## config.mk

```make
export PLATFORM = asap7
export DESIGN_NAME = uart_tx_flow_ctrl
export DESIGN_NICKNAME = d
export VERILOG_FILES = /design/src/rtl/uart_tx_flow_ctrl.sv
export SDC_FILE = /design/constraint.sdc
export NUM_CORES = 1
export LEC_CHECK = 0
export ABC_AREA = 1
export BUFFER_PORTS_ARGS = -buffer_cell BUFx2_ASAP7_75t_R
export CAP_MARGIN = 20
export CORE_ASPECT_RATIO = 1.25
export CORE_MARGIN = 1
export CORE_UTILIZATION = 44
export CORNER = BC
export DETAILED_ROUTE_END_ITERATION = 8
export PLACE_DENSITY_LB_ADDON = 0.12
export SLEW_MARGIN = 0
export SYNTH_ARGS = -nofsm -noshare
export SYNTH_HDL_FRONTEND = slang
export SYNTH_SLANG_ARGS = --single-unit
```

## constraint.sdc

```tcl
# times in ps, capacitances in fF
create_clock -name clk -period 520 [get_ports clk]
set_clock_uncertainty 15 [all_clocks]
set_input_delay 26 -clock clk [delete_from_list [all_inputs] [get_ports clk]]
set_output_delay 26 -clock clk [all_outputs]
set_load 5 [all_outputs]
```

## src/rtl/uart_tx_flow_ctrl.sv

```systemverilog
// UART transmitter with RTS/CTS hardware flow control.
// A word is captured into a holding register with en, then tx_start raises RTS
// and waits (bounded by CTS_TIMEOUT) for CTS before sending
// start / DATA_W data bits LSB-first / optional parity / STOP_BITS stop bits.
// Optional feature macro: UART_TX_PARITY_EN (adds PARITY state and PARITY_ODD).
module uart_tx_flow_ctrl #(
  parameter int DATA_W       = 8,
  parameter int CLKS_PER_BIT = 868,
  parameter int STOP_BITS    = 1,
  parameter int CTS_TIMEOUT  = 1024
`ifdef UART_TX_PARITY_EN
  , parameter bit PARITY_ODD = 1'b0
`endif
) (
  input  logic              clk,
  input  logic              rst,
  input  logic              en,
  input  logic [DATA_W-1:0] data_in,
  input  logic              tx_start,
  input  logic              CTS,
  output logic              RTS,
  output logic              tx,
  output logic              busy,
  output logic              done,
  output logic              timeout,
  output logic [2:0]        state
);

  localparam int BCW = (CLKS_PER_BIT > 1) ? $clog2(CLKS_PER_BIT) : 1;
  localparam int TCW = $clog2(CTS_TIMEOUT + 1);
  localparam logic [BCW-1:0] BAUD_LAST = BCW'(CLKS_PER_BIT - 1);
  localparam logic [TCW-1:0] WAIT_LAST = TCW'(CTS_TIMEOUT - 1);
  localparam logic [3:0]     DATA_LAST = 4'(DATA_W - 1);
  localparam logic [3:0]     STOP_LAST = 4'(STOP_BITS - 1);

  typedef enum logic [2:0] {
    IDLE    = 3'd0,
    READ    = 3'd1,
    REQUEST = 3'd2,
    START   = 3'd3,
    DATA    = 3'd4,
`ifdef UART_TX_PARITY_EN
    PARITY  = 3'd5,
`endif
    STOP    = 3'd6
  } state_e;

  state_e            state_q;
  logic [BCW-1:0]    baud_q;     // cycles spent in the current bit
  logic [TCW-1:0]    wait_q;     // cycles spent waiting for CTS
  logic [3:0]        bit_q;      // data bit / stop bit index
  logic [DATA_W-1:0] hold_q;     // word captured by en
  logic [DATA_W-1:0] sh_q;       // shifter; bit 0 is on the line during DATA
  logic              timeout_q;
  logic              bit_end;

  assign bit_end = (baud_q == BAUD_LAST);

  // Frame sequencer: state, counters, holding register and timeout pulse
  always_ff @(posedge clk) begin
    if (rst) begin
      state_q   <= IDLE;
      baud_q    <= '0;
      wait_q    <= '0;
      bit_q     <= '0;
      hold_q    <= '0;
      sh_q      <= '0;
      timeout_q <= 1'b0;
    end else begin
      timeout_q <= 1'b0;
      case (state_q)
        IDLE, READ: begin
          baud_q <= '0;
          bit_q  <= '0;
          wait_q <= '0;
          // A same-cycle en+tx_start captures the word and sends it
          if (en) hold_q <= data_in;
          if (tx_start)  state_q <= REQUEST;
          else if (en)   state_q <= READ;
          else           state_q <= IDLE;
        end
        REQUEST: begin
          if (CTS) begin
            state_q <= START;
            baud_q  <= '0;
            wait_q  <= '0;
          end else if (wait_q == WAIT_LAST) begin
            state_q   <= IDLE;
            timeout_q <= 1'b1;
            wait_q    <= '0;
          end else begin
            wait_q <= wait_q + 1'b1;
          end
        end
        // From here on CTS is ignored: a started frame always completes
        START: begin
          if (bit_end) begin
            state_q <= DATA;
            baud_q  <= '0;
            bit_q   <= '0;
            sh_q    <= hold_q;
          end else begin
            baud_q <= baud_q + 1'b1;
          end
        end
        DATA: begin
          if (bit_end) begin
            baud_q <= '0;
            sh_q   <= sh_q >> 1;
            if (bit_q == DATA_LAST) begin
              bit_q <= '0;
`ifdef UART_TX_PARITY_EN
              state_q <= PARITY;
`else
              state_q <= STOP;
`endif
            end else begin
              bit_q <= bit_q + 1'b1;
            end
          end else begin
            baud_q <= baud_q + 1'b1;
          end
        end
`ifdef UART_TX_PARITY_EN
        PARITY: begin
          if (bit_end) begin
            state_q <= STOP;
            baud_q  <= '0;
            bit_q   <= '0;
          end else begin
            baud_q <= baud_q + 1'b1;
          end
        end
`endif
        STOP: begin
          if (bit_end) begin
            baud_q <= '0;
            if (bit_q == STOP_LAST) begin
              state_q <= IDLE;
              bit_q   <= '0;
            end else begin
              bit_q <= bit_q + 1'b1;
            end
          end else begin
            baud_q <= baud_q + 1'b1;
          end
        end
        default: begin
          state_q <= IDLE;
          baud_q  <= '0;
          wait_q  <= '0;
          bit_q   <= '0;
        end
      endcase
    end
  end

  // Serial line decoded purely from registered state
  always_comb begin
    tx = 1'b1;
    case (state_q)
      START:  tx = 1'b0;
      DATA:   tx = sh_q[0];
`ifdef UART_TX_PARITY_EN
      PARITY: tx = (^hold_q) ^ PARITY_ODD;
`endif
      default: tx = 1'b1;
    endcase
  end

  assign RTS     = (state_q >= REQUEST) && (state_q <= STOP);
  assign busy    = (state_q != IDLE) && (state_q != READ);
  assign done    = (state_q == STOP) && bit_end && (bit_q == STOP_LAST);
  assign timeout = timeout_q;
  assign state   = state_q;

endmodule

```

==> flow_metrics.py, run 1 <==
metrics = {
    "run_status": {
        "outcome": "finished, final reports clean",
    },
    "finish": {
        "n_fill_cell": 504,
        "diodes": 0,
        "ff_latch_area_um2": 13.1,
        "drive_gt1_frac": 0.282,
        "multi_input_area_um2": 21.7,
        "utilization": 0.510,
        "syn_to_final_growth_pct": 13.7,
        "final_nets": 352,
    },
    "setup_path": {
        "cp.required_ps": 479,
        "r2r_start": "state[1]$_SDFFE_PP0P_",
        "cp_cell_sequence": "NAND2x2, NOR2x2, AO21x2, OAI21x1, BUFx2",
        "worst_setup_path_start_kind": "flop",
        "cpPeakStageDelay_ps": 82,
        "worst-path-max-fanout": 8,
        "worstPathArrival_ps": 225,
        "ff2ff_path_depth": 6,
        "critPathKind": "reg2out",
        "cp_slowest_cell": "DFFHQNx1",
        "reg2reg_slack_ps": 263,
        "r2r_end": "state[0]$_SDFFE_PP0P_",
        "cp-end-kind": "primary output",
    },
    "clock_network": {
        "ctsRootBufferMaster": "BUFx2",
        "clock_path_buffers": 2,
        "clock-sinks": 45,
        "cts_tree": "done",
        "cts_buffers": 5,
        "path_clk_slew_ps": 34,
        "htree_levels": 2,
        "insertion_delay_ps": 43,
    },
    "job": {
        "max_cap_violations": 0,
    },
    "synth": {
        "avgSynthCellArea_um2": 0.126,
        "yosysSeqAreaShare": 0.347,
        "synth_nets": 313,
        "synth_top_area_cell": "DFFHQNx1",
        "yosys-top-cells-area": "DFFHQNx1 (35%), NAND2x1 (10%), NOR2x1 (8.6%)",
        "ys_warn_count": 1,
        "ys_seq_elements": 45,
        "yosysUniqueCellTypes": 34,
        "synth_top_area_share": 0.347,
        "syn_area_um2": 37.8,
        "syn_inst": 300,
    },
    "sta": {
        "final-setup-viol-count": 0,
        "rsz0062_at_grt": "false",
        "drv_slew": 0,
        "timing.final.ws_setup_ps": 254,
        "fin_hold_ws_ps": 2.99,
        "finalCritPeriodShare": 0.512,
        "relSlewSlack": 0.558,
        "min_period_ps": 266,
        "finalHoldViolations": 0,
        "tightestPinTransition_ps": 141,
        "fmax_mhz": 3750,
        "finalSetupTns_ps": 0,
    },
    "min_path": {
        "min_from": "rst",
        "hold-path-endpoint": "bit_q[3]$_SDFFE_PP0P_",
        "whs_path_depth": 3,
        "hold_path.class": "in2reg",
    },
    "floorplanning": {
        "start_util": 0.448,
        "io_pins": 21,
        "die_area_um2": 127,
        "fp-row-count": 38,
        "fp.dieH_um": 12.4,
        "dieWidth_um": 10.3,
        "core_area_um2": 84.2,
    },
    "placed_design": {
        "dp_hpwl_um": 442,
        "portBuffers": 20,
        "place.gp.congestion": 0.524,
        "dpl_worst_slack_ps": 275,
    },
    "detailed_routing": {
        "wire_per_inst_um": 1.45,
        "drtIter0Drc": 41,
        "routed_wl_um": 603,
        "drt-pass1-iter-count": 2,
        "vias_per_cell": 5.82,
        "wl_m2_um": 250,
        "vias": 2422,
        "drcViolationCount": 0,
        "ant_nets": 0,
        "wl_m4_um": 25,
        "wl_m3_um": 313,
    },
    "global_routing": {
        "grt_pass1_wl_mm": 1.04,
        "grt_pass1_vias": 2410,
        "grt_max_degree": 23,
        "grt_overflow_total": 0,
        "track_usage": 0.0623,
    },
    "power": {
        "ir_drop_mv": 1.78,
        "p_per_area_nw_per_um2": 7060,
        "leakage_nw": 24.7,
    },
}
## how the worst max path moves through the flow
stage,endpoint,startpoint,slack (ps),cells after the start
after floorplan,wait_q[7]$_SDFFE_PP0N_,state[2]$_SDFFE_PP0P_,318,9
after global placement,baud_q[9]$_SDFFE_PP0P_,rst,278,6
after detailed placement,baud_q[9]$_SDFFE_PP0P_,rst,275,6
after CTS,tx,state[1]$_SDFFE_PP0P_,252,5
after global routing,tx,state[1]$_SDFFE_PP0P_,245,5
final,tx,state[1]$_SDFFE_PP0P_,254,5
## registers in the layout, indices dropped and copies added (netlist names)
register and flops:
baud_q 10, wait_q 11, hold_q 8, sh_q 8
timeout 1, state 3, bit_q 4
## placed cells by master (no fill, tap or decap), types with 3 or more instances in the layout
master / n
AOI21x1: 23
AO21x1: 11
NAND2x1: 44
NOR2x1: 37
NOR3x1: 3
XOR2x2: 3
INVx2: 3
NAND3x1: 7
OA21x2: 19
DFFHQNx1: 45
AND3x1: 21
OAI21x1: 15
NAND2x2: 9
INVx1: 34
BUFx2: 46
## power breakdown
| part | leakage, nW | switching (mW) | internal (mW) |
|---|---|---|---|
| clock network | 0.805 | 0.0484 | 0.0418 |
| registers | 7.38 | 0.00790 | 0.138 |
| logic | 16.5 | 0.0392 | 0.0278 |
| total | 24.7 | 0.0956 | 0.207 |
## per-stage QoR
stage / cell area (um2) / total power, mW / cells
CTS: 42.9 / 0.306 / 416
global placement: 40.4 / 0.215 / 387
detailed placement: 40.4 / 0.214 / 387
finish: 42.9 / 0.303 / 416
global route: 42.9 / 0.313 / 416
floorplan: 37.8 / 0.207 / 300
## critical path, delay by kind of cell (launching register included)
kind / cells / cell delay, ps
AO/OA/AOI/OAI: 2 / 37
flip-flops: 1 / 82
AND/OR/NAND/NOR: 2 / 39
buffers and inverters: 1 / 22
## timing repair
item / 4_1_cts / 5_1_grt
setup buffers: 0 / 0
resized for setup: 0 / 0
hold endpoints to repair: 13 / 0
hold buffers: 21 / 0
## per-layer routing
layer  global-route usage  up-vias  share of wire
M1                      -     1036              -
M4                 0.0175       19          0.041
M5                 0.0176        0          0.020
M7                      0        -              0
M6                      0        0              0
M3                  0.137       68           0.52
M2                  0.129     1299           0.41
## cell type report
type / instances / share of cell area
multi-input combinational: 206 / 0.504
clock inverter: 2 / 0.00408
sequential: 45 / 0.306
tap: 76 / 0.0516
inverter: 40 / 0.0459
timing repair buffer: 41 / 0.0696
clock buffer: 6 / 0.0187
## synthesized netlist by cell type
cell type  instances
INVx4              1
NAND3x1            7
NOR3x1             3
AND4x1             1
INVx8              1
AND3x1            21
OA21x2            19
BUFx2              4
INVx2              3
AO21x2             1
OA211x2            1
INVx3              1
AO21x1            11
OR4x1              1
INVx1             34
NOR2x2             2
DFFHQNx1          45
NOR2x1            37
BUFx6f             3
OAI21x1           15
XOR2x2             3
XNOR2x2            1
BUFx10             1
OR2x2              1
NAND2x2            9
AND3x4             1
NAND2x1           44
AOI21x1           23
AND2x2             1
AOI211x1           1
NAND3x2            1
AND3x2             1
XNOR2x1            1
BUFx3              1
## logic make-up after synthesis
group / share of synthesized area
DFF: 0.347
AOI/OAI and AO/OA: 0.205
buffers and inverters: 0.0792
xor gates and xnor gates: 0.0216
and+or+nand+nor: 0.347
Note: power is estimated with default switching activity, not from simulation.
==> run 2: changes to the inputs <==
==> constraint.sdc (replaced) <==
# times in ps, capacitances in fF
create_clock -name clk -period 260 [get_ports clk]
set_clock_uncertainty 15 [all_clocks]
set_input_delay 13 -clock clk [delete_from_list [all_inputs] [get_ports clk]]
set_output_delay 13 -clock clk [all_outputs]
set_load 5 [all_outputs]
==> run 2 against run 1 <==
Sequential share of layout area is 0.97 points lower. Flip-flop and latch count unchanged. Critical path depth is 2 higher. Largest power group unchanged. Die area unchanged. Sequential power is 96% higher. Setup slack worse by 240 ps.
==> flow_metrics.py, run 2 (synthesized netlist as in run 1, its figures left out) <==
metrics = {
    "detailed_routing": {
        "vias_per_cell": 5.59,
        "wl_m3_um": 337,
        "drtIter0Drc": 50,
        "wl_m4_um": 23,
        "drt-pass1-iter-count": 4,
        "ant_nets": 0,
        "drcViolationCount": 0,
        "routed_wl_um": 624,
        "wire_per_inst_um": 1.45,
        "vias": 2403,
        "maxUsedRoutingLayer": "M5",
        "wl_m2_um": 247,
    },
    "floorplanning": {
        "die_area_um2": 127,
        "fp-row-count": 38,
        "io_pins": 21,
        "fp.dieH_um": 12.4,
        "start_util": 0.448,
        "core_area_um2": 84.2,
        "dieWidth_um": 10.3,
    },
    "setup_path": {
        "crit_path_end": "state[0]$_SDFFE_PP0P_",
        "r2r_end": "state[0]$_SDFFE_PP0P_",
        "cp_slowest_cell": "DFFHQNx1",
        "path_buf_inv": 4,
        "cp_cell_sequence": "BUFx3, AND3x1, INVx1, OA21x2, BUFx2, AOI21x1, BUFx2",
        "cp.required_ps": 282,
        "cpPeakStageDelay_ps": 62,
        "worst_setup_path_start_kind": "flop",
        "critPathLaunch": "state[2]$_SDFFE_PP0P_",
        "r2r_start": "state[2]$_SDFFE_PP0P_",
        "ff2ff_path_depth": 7,
        "worstPathArrival_ps": 264,
        "cp_top_family": "buffers and inverters",
        "path_depth": 7,
        "cp-end-kind": "flop",
        "worst-path-max-fanout": 10,
        "crit_top_cell": "BUFx2",
        "critPathKind": "reg2reg",
        "reg2reg_slack_ps": 18,
    },
    "sta": {
        "drv_slew": 0,
        "relSlewSlack": 0.768,
        "finalCritPeriodShare": 0.929,
        "min_period_ps": 242,
        "finalHoldViolations": 0,
        "finalSetupTns_ps": 0,
        "rsz0062_at_grt": "false",
        "tightestPinTransition_ps": 74.1,
        "fmax_mhz": 4140,
        "final-setup-viol-count": 0,
    },
    "clock_network": {
        "clock-sinks": 45,
        "post_cts_resized": 0,
        "cts_tree": "done",
        "htree_levels": 2,
        "ctsRootBufferMaster": "BUFx2",
        "insertion_delay_ps": 42,
        "cts_setup_buffers": 0,
        "cts_buffers": 5,
        "path_clk_slew_ps": 32,
        "clock_path_buffers": 2,
    },
    "finish": {
        "drive_gt1_frac": 0.311,
        "utilization": 0.526,
        "final_cell_mix": "BUFx2 (58), DFFHQNx1 (45), NAND2x1 (44)",
        "regMostFlops": "wait_q",
        "syn_to_final_growth_pct": 17.4,
        "mostFrequentLayoutCell": "BUFx2",
        "diodes": 0,
        "final_nets": 366,
        "largest_reg_flops": 11,
        "reg_top3": "wait_q (11), baud_q (10)",
    },
    "placed_design": {
        "dp_hpwl_um": 444,
        "place.gp.congestion": 0.531,
        "portBuffers": 20,
    },
    "min_path": {
        "whs_path_depth": 6,
        "hold_path.class": "in2reg",
    },
    "global_routing": {
        "grt_pass1_vias": 2447,
        "track_usage": 0.0649,
        "grt_pass1_wl_mm": 1.07,
        "grt_max_degree": 20,
        "grt_overflow_total": 0,
    },
    "power": {
        "leakage_nw": 25.9,
        "p_per_area_nw_per_um2": 14900,
        "ir_drop_mv": 6.12,
    },
    "job": {
        "max_cap_violations": 0,
    },
    "run_status": {
        "outcome": "finished, final reports clean",
    },
}
==> run 2: changes by cell type in the layout (fill, tap and decap cells not counted) <==
| cell | change |
|---|---|
| INVx5 | -1 |
| BUFx3 | +3 |
| BUFx24 | +1 |
| BUFx2 | +12 |
| INVx3 | -1 |
==> run 2: repair_timing <==
item | 4_1_cts | 5_1_grt
endpoints found under the setup margin | 0 | 0
hold buffers | 32 | 0
hold endpoints to repair | 20 | 0
==> run 2: how the worst min path moves through the flow <==
stage                    start                endpoint
floorplan                  rst   bit_q[0]$_SDFFE_PP0P_
global placement    data_in[5]  hold_q[5]$_SDFFE_PP0P_
detailed placement  data_in[5]  hold_q[5]$_SDFFE_PP0P_
CTS                   tx_start   state[1]$_SDFFE_PP0P_
global route        data_in[7]  hold_q[7]$_SDFFE_PP0P_
finish                tx_start   state[1]$_SDFFE_PP0P_
==> run 2: where the power goes <==
| group | switching [mW] | internal, mW | total, mW |
|---|---|---|---|
| combinational | 0.0865 | 0.0606 | 0.147 |
| clock | 0.0928 | 0.134 | 0.226 |
| sequential | 0.0103 | 0.276 | 0.286 |
==> run 2: worst reg2reg max path, delay by kind of cell (launching register included) <==
kind	cells	stage delay, ps
simple gates	1	36
flops	1	62
buf+inv	4	90
compound gates	2	35
==> run 2: routing by layer <==
layer / global-route usage / vias to the layer above
M1: - / 1064
M2: 0.129 / 1270
M3: 0.148 / 52
M4: 0.0175 / 17
M5: 0.0182 / 0
M6: 0 / 0
M7: 0 / -
==> run 2: final cells by class <==
class,instances,area [um2]
clock buffers,8,1.31
fillers,438,39.9
inverters,40,1.97
multi-input cells,206,21.7
flip-flops and latches,45,13.1
well taps,76,2.22
repair buffers,55,4.05
==> run 2: through the flow <==
step	hold slack (ps)	power (mW)	std cells	worst slack, ps	cell area [um2]
floorplan	2.87	0.414	300	58.1	37.8
global placement	15.1	0.429	390	37.2	40.7
detailed placement	15.1	0.429	390	37.2	40.7
CTS	0.824	0.664	430	19.0	44.3
global route	0.644	0.678	430	6.60	44.3
finish	2.05	0.660	430	18.4	44.3
==> run 3: changes to the inputs <==
--- a/config.mk
+++ b/config.mk
@@ -10,7 +10,7 @@
 export CAP_MARGIN = 20
 export CORE_ASPECT_RATIO = 1.25
 export CORE_MARGIN = 1
-export CORE_UTILIZATION = 44
+export CORE_UTILIZATION = 30
 export CORNER = BC
 export DETAILED_ROUTE_END_ITERATION = 8
 export PLACE_DENSITY_LB_ADDON = 0.12
==> run 3 against run 2 <==
Critical path type is now reg2out. Clock power fell by 8%. Worst hold slack improved by 2.3 ps. Die area rose by 38%. Non-clock buffer count rose by 8. Routed wire length rose by 4.0%. Combinational power barely moved. Power fell by 2.6%. Highest routed layer unchanged. Sequential share of layout area fell by 0.60 points. Sequential power barely moved. Maximum frequency rose by 1.0%. Global-route usage fell by 1.6 points.
==> flow_metrics.py, run 3 (synthesized netlist as in run 1, its figures left out) <==
metrics = {
    "clock_network": {
        "clock_path_buffers": 2,
        "post_cts_resized": 0,
        "clock-sinks": 45,
        "cts_tree": "done",
        "htree_levels": 2,
        "ctsRootBufferMaster": "BUFx4",
        "insertion_delay_ps": 45,
        "cts_setup_buffers": 0,
        "hold_buffers": 40,
        "path_clk_slew_ps": 22,
        "cts_buffers": 5,
    },
    "job": {
        "max_cap_violations": 0,
    },
    "sta": {
        "drv_slew": 0,
        "finalHoldViolations": 0,
        "relSlewSlack": 0.771,
        "min_period_ps": 239,
        "timing.final.ws_setup_ps": 20.9,
        "final-setup-viol-count": 0,
        "finalCritPeriodShare": 0.920,
        "rsz0062_at_grt": "false",
        "tightestPinTransition_ps": 73.2,
        "fmax_mhz": 4180,
        "fin_hold_ws_ps": 4.35,
        "finalSetupTns_ps": 0,
    },
    "run_status": {
        "outcome": "finished, final reports clean",
    },
    "floorplanning": {
        "core_area_um2": 124,
        "start_util": 0.304,
        "dieWidth_um": 12.0,
        "fp.dieH_um": 14.5,
        "die_area_um2": 175,
        "fp-row-count": 46,
        "io_pins": 21,
    },
    "placed_design": {
        "dp_hpwl_um": 492,
        "dpl-instance-area_um2": 41.1,
        "place.gp.congestion": 0.504,
        "portBuffers": 20,
        "dpl_worst_slack_ps": 33.1,
    },
    "detailed_routing": {
        "drtIter0Drc": 22,
        "wl_m4_um": 33,
        "routed_wl_um": 649,
        "wl_m3_um": 338,
        "vias_per_cell": 5.40,
        "maxUsedRoutingLayer": "M5",
        "drcViolationCount": 0,
        "wl_m2_um": 262,
        "wire_per_inst_um": 1.43,
        "ant_nets": 0,
        "drt-pass1-iter-count": 2,
        "vias": 2452,
    },
    "setup_path": {
        "cp-end-kind": "primary output",
        "worst_setup_path_start_kind": "flop",
        "cp.required_ps": 232,
        "worstPathArrival_ps": 211,
        "worst-path-max-fanout": 3,
        "critPathKind": "reg2out",
    },
    "finish": {
        "mostFrequentLayoutCell": "BUFx2",
        "n_fill_cell": 631,
        "fin_area_um2": 45.2,
        "largest_reg_flops": 11,
        "final_cell_mix": "BUFx2 (60), DFFHQNx1 (45), NAND2x1 (44)",
        "final_nets": 374,
        "regMostFlops": "wait_q",
        "syn_to_final_growth_pct": 19.8,
        "drive_gt1_frac": 0.326,
        "diodes": 0,
        "reg_top3": "wait_q (11), baud_q (10)",
    },
    "power": {
        "fin_total_pwr_uw": 642,
        "leakage_nw": 26.1,
        "ir_drop_mv": 3.72,
        "p_per_area_nw_per_um2": 14200,
    },
    "global_routing": {
        "grt_max_degree": 19,
        "grt_pass1_wl_mm": 1.10,
        "grt_overflow_total": 0,
        "track_usage": 0.0486,
        "grt_pass1_vias": 2450,
    },
    "min_path": {
        "hold_path.class": "in2reg",
    },
}
## run 3: cell count changes in the layout (fill, tap and decap cells not counted)
cell,before,now
BUFx2,58,60
BUFx24,2,1
INVx6,0,2
BUFx4,0,5
## run 3: per-layer routing
| metal | GRT usage | up-vias |
|---|---|---|
| M7 | 0 | - |
| M6 | 0 | 0 |
| M5 | 0.0157 | 0 |
| M4 | 0.0164 | 14 |
| M3 | 0.104 | 57 |
| M2 | 0.0988 | 1301 |
| M1 | - | 1080 |
## run 3: metrics by stage
step                       util  std cells
after floorplan               -        300
after global placement    0.332        406
after detailed placement  0.332        406
after CTS                 0.365        454
after global routing      0.365        454
final                     0.365        454
## run 3: area by class of cell
class / count / area (um2) / share of cell area
multi-input cells: 206 / 21.7 / 0.479
clock buffers: 6 / 0.948 / 0.0209
repair buffers: 63 / 4.64 / 0.102
well taps: 92 / 2.68 / 0.0593
inverters: 40 / 1.97 / 0.0435
clock inverters: 2 / 0.233 / 0.00516
flip-flops and latches: 45 / 13.1 / 0.290
## run 3: worst paths after layout
| path | slack (ps) | to | from | cells after the start |
|---|---|---|---|---|
| setup / recovery | 21 | done | baud_q[8]$_SDFFE_PP0P_ | 6 |
| hold / removal | 4 | state[1]$_SDFFE_PP0P_ | CTS | 6 |
| setup reg to reg | 24 | state[0]$_SDFFE_PP0P_ | state[0]$_SDFFE_PP0P_ | 9 |
| hold reg to reg | 23 | sh_q[1]$_SDFFE_PP0P_ | sh_q[1]$_SDFFE_PP0P_ | 1 |
## run 3: power breakdown
part	total [mW]	internal, mW	switching, mW
Combinational	0.149	0.0625	0.0868
Sequential	0.286	0.275	0.0104
Clock	0.207	0.105	0.103
## run 3: worst max-delay path, stage by stage (launching register included)
cell and delay [ps]:
DFFHQNx1 47, INVx1 20, NAND2x1 13, OR2x2 22, NOR2x1 20, AND3x1 24, BUFx2 20
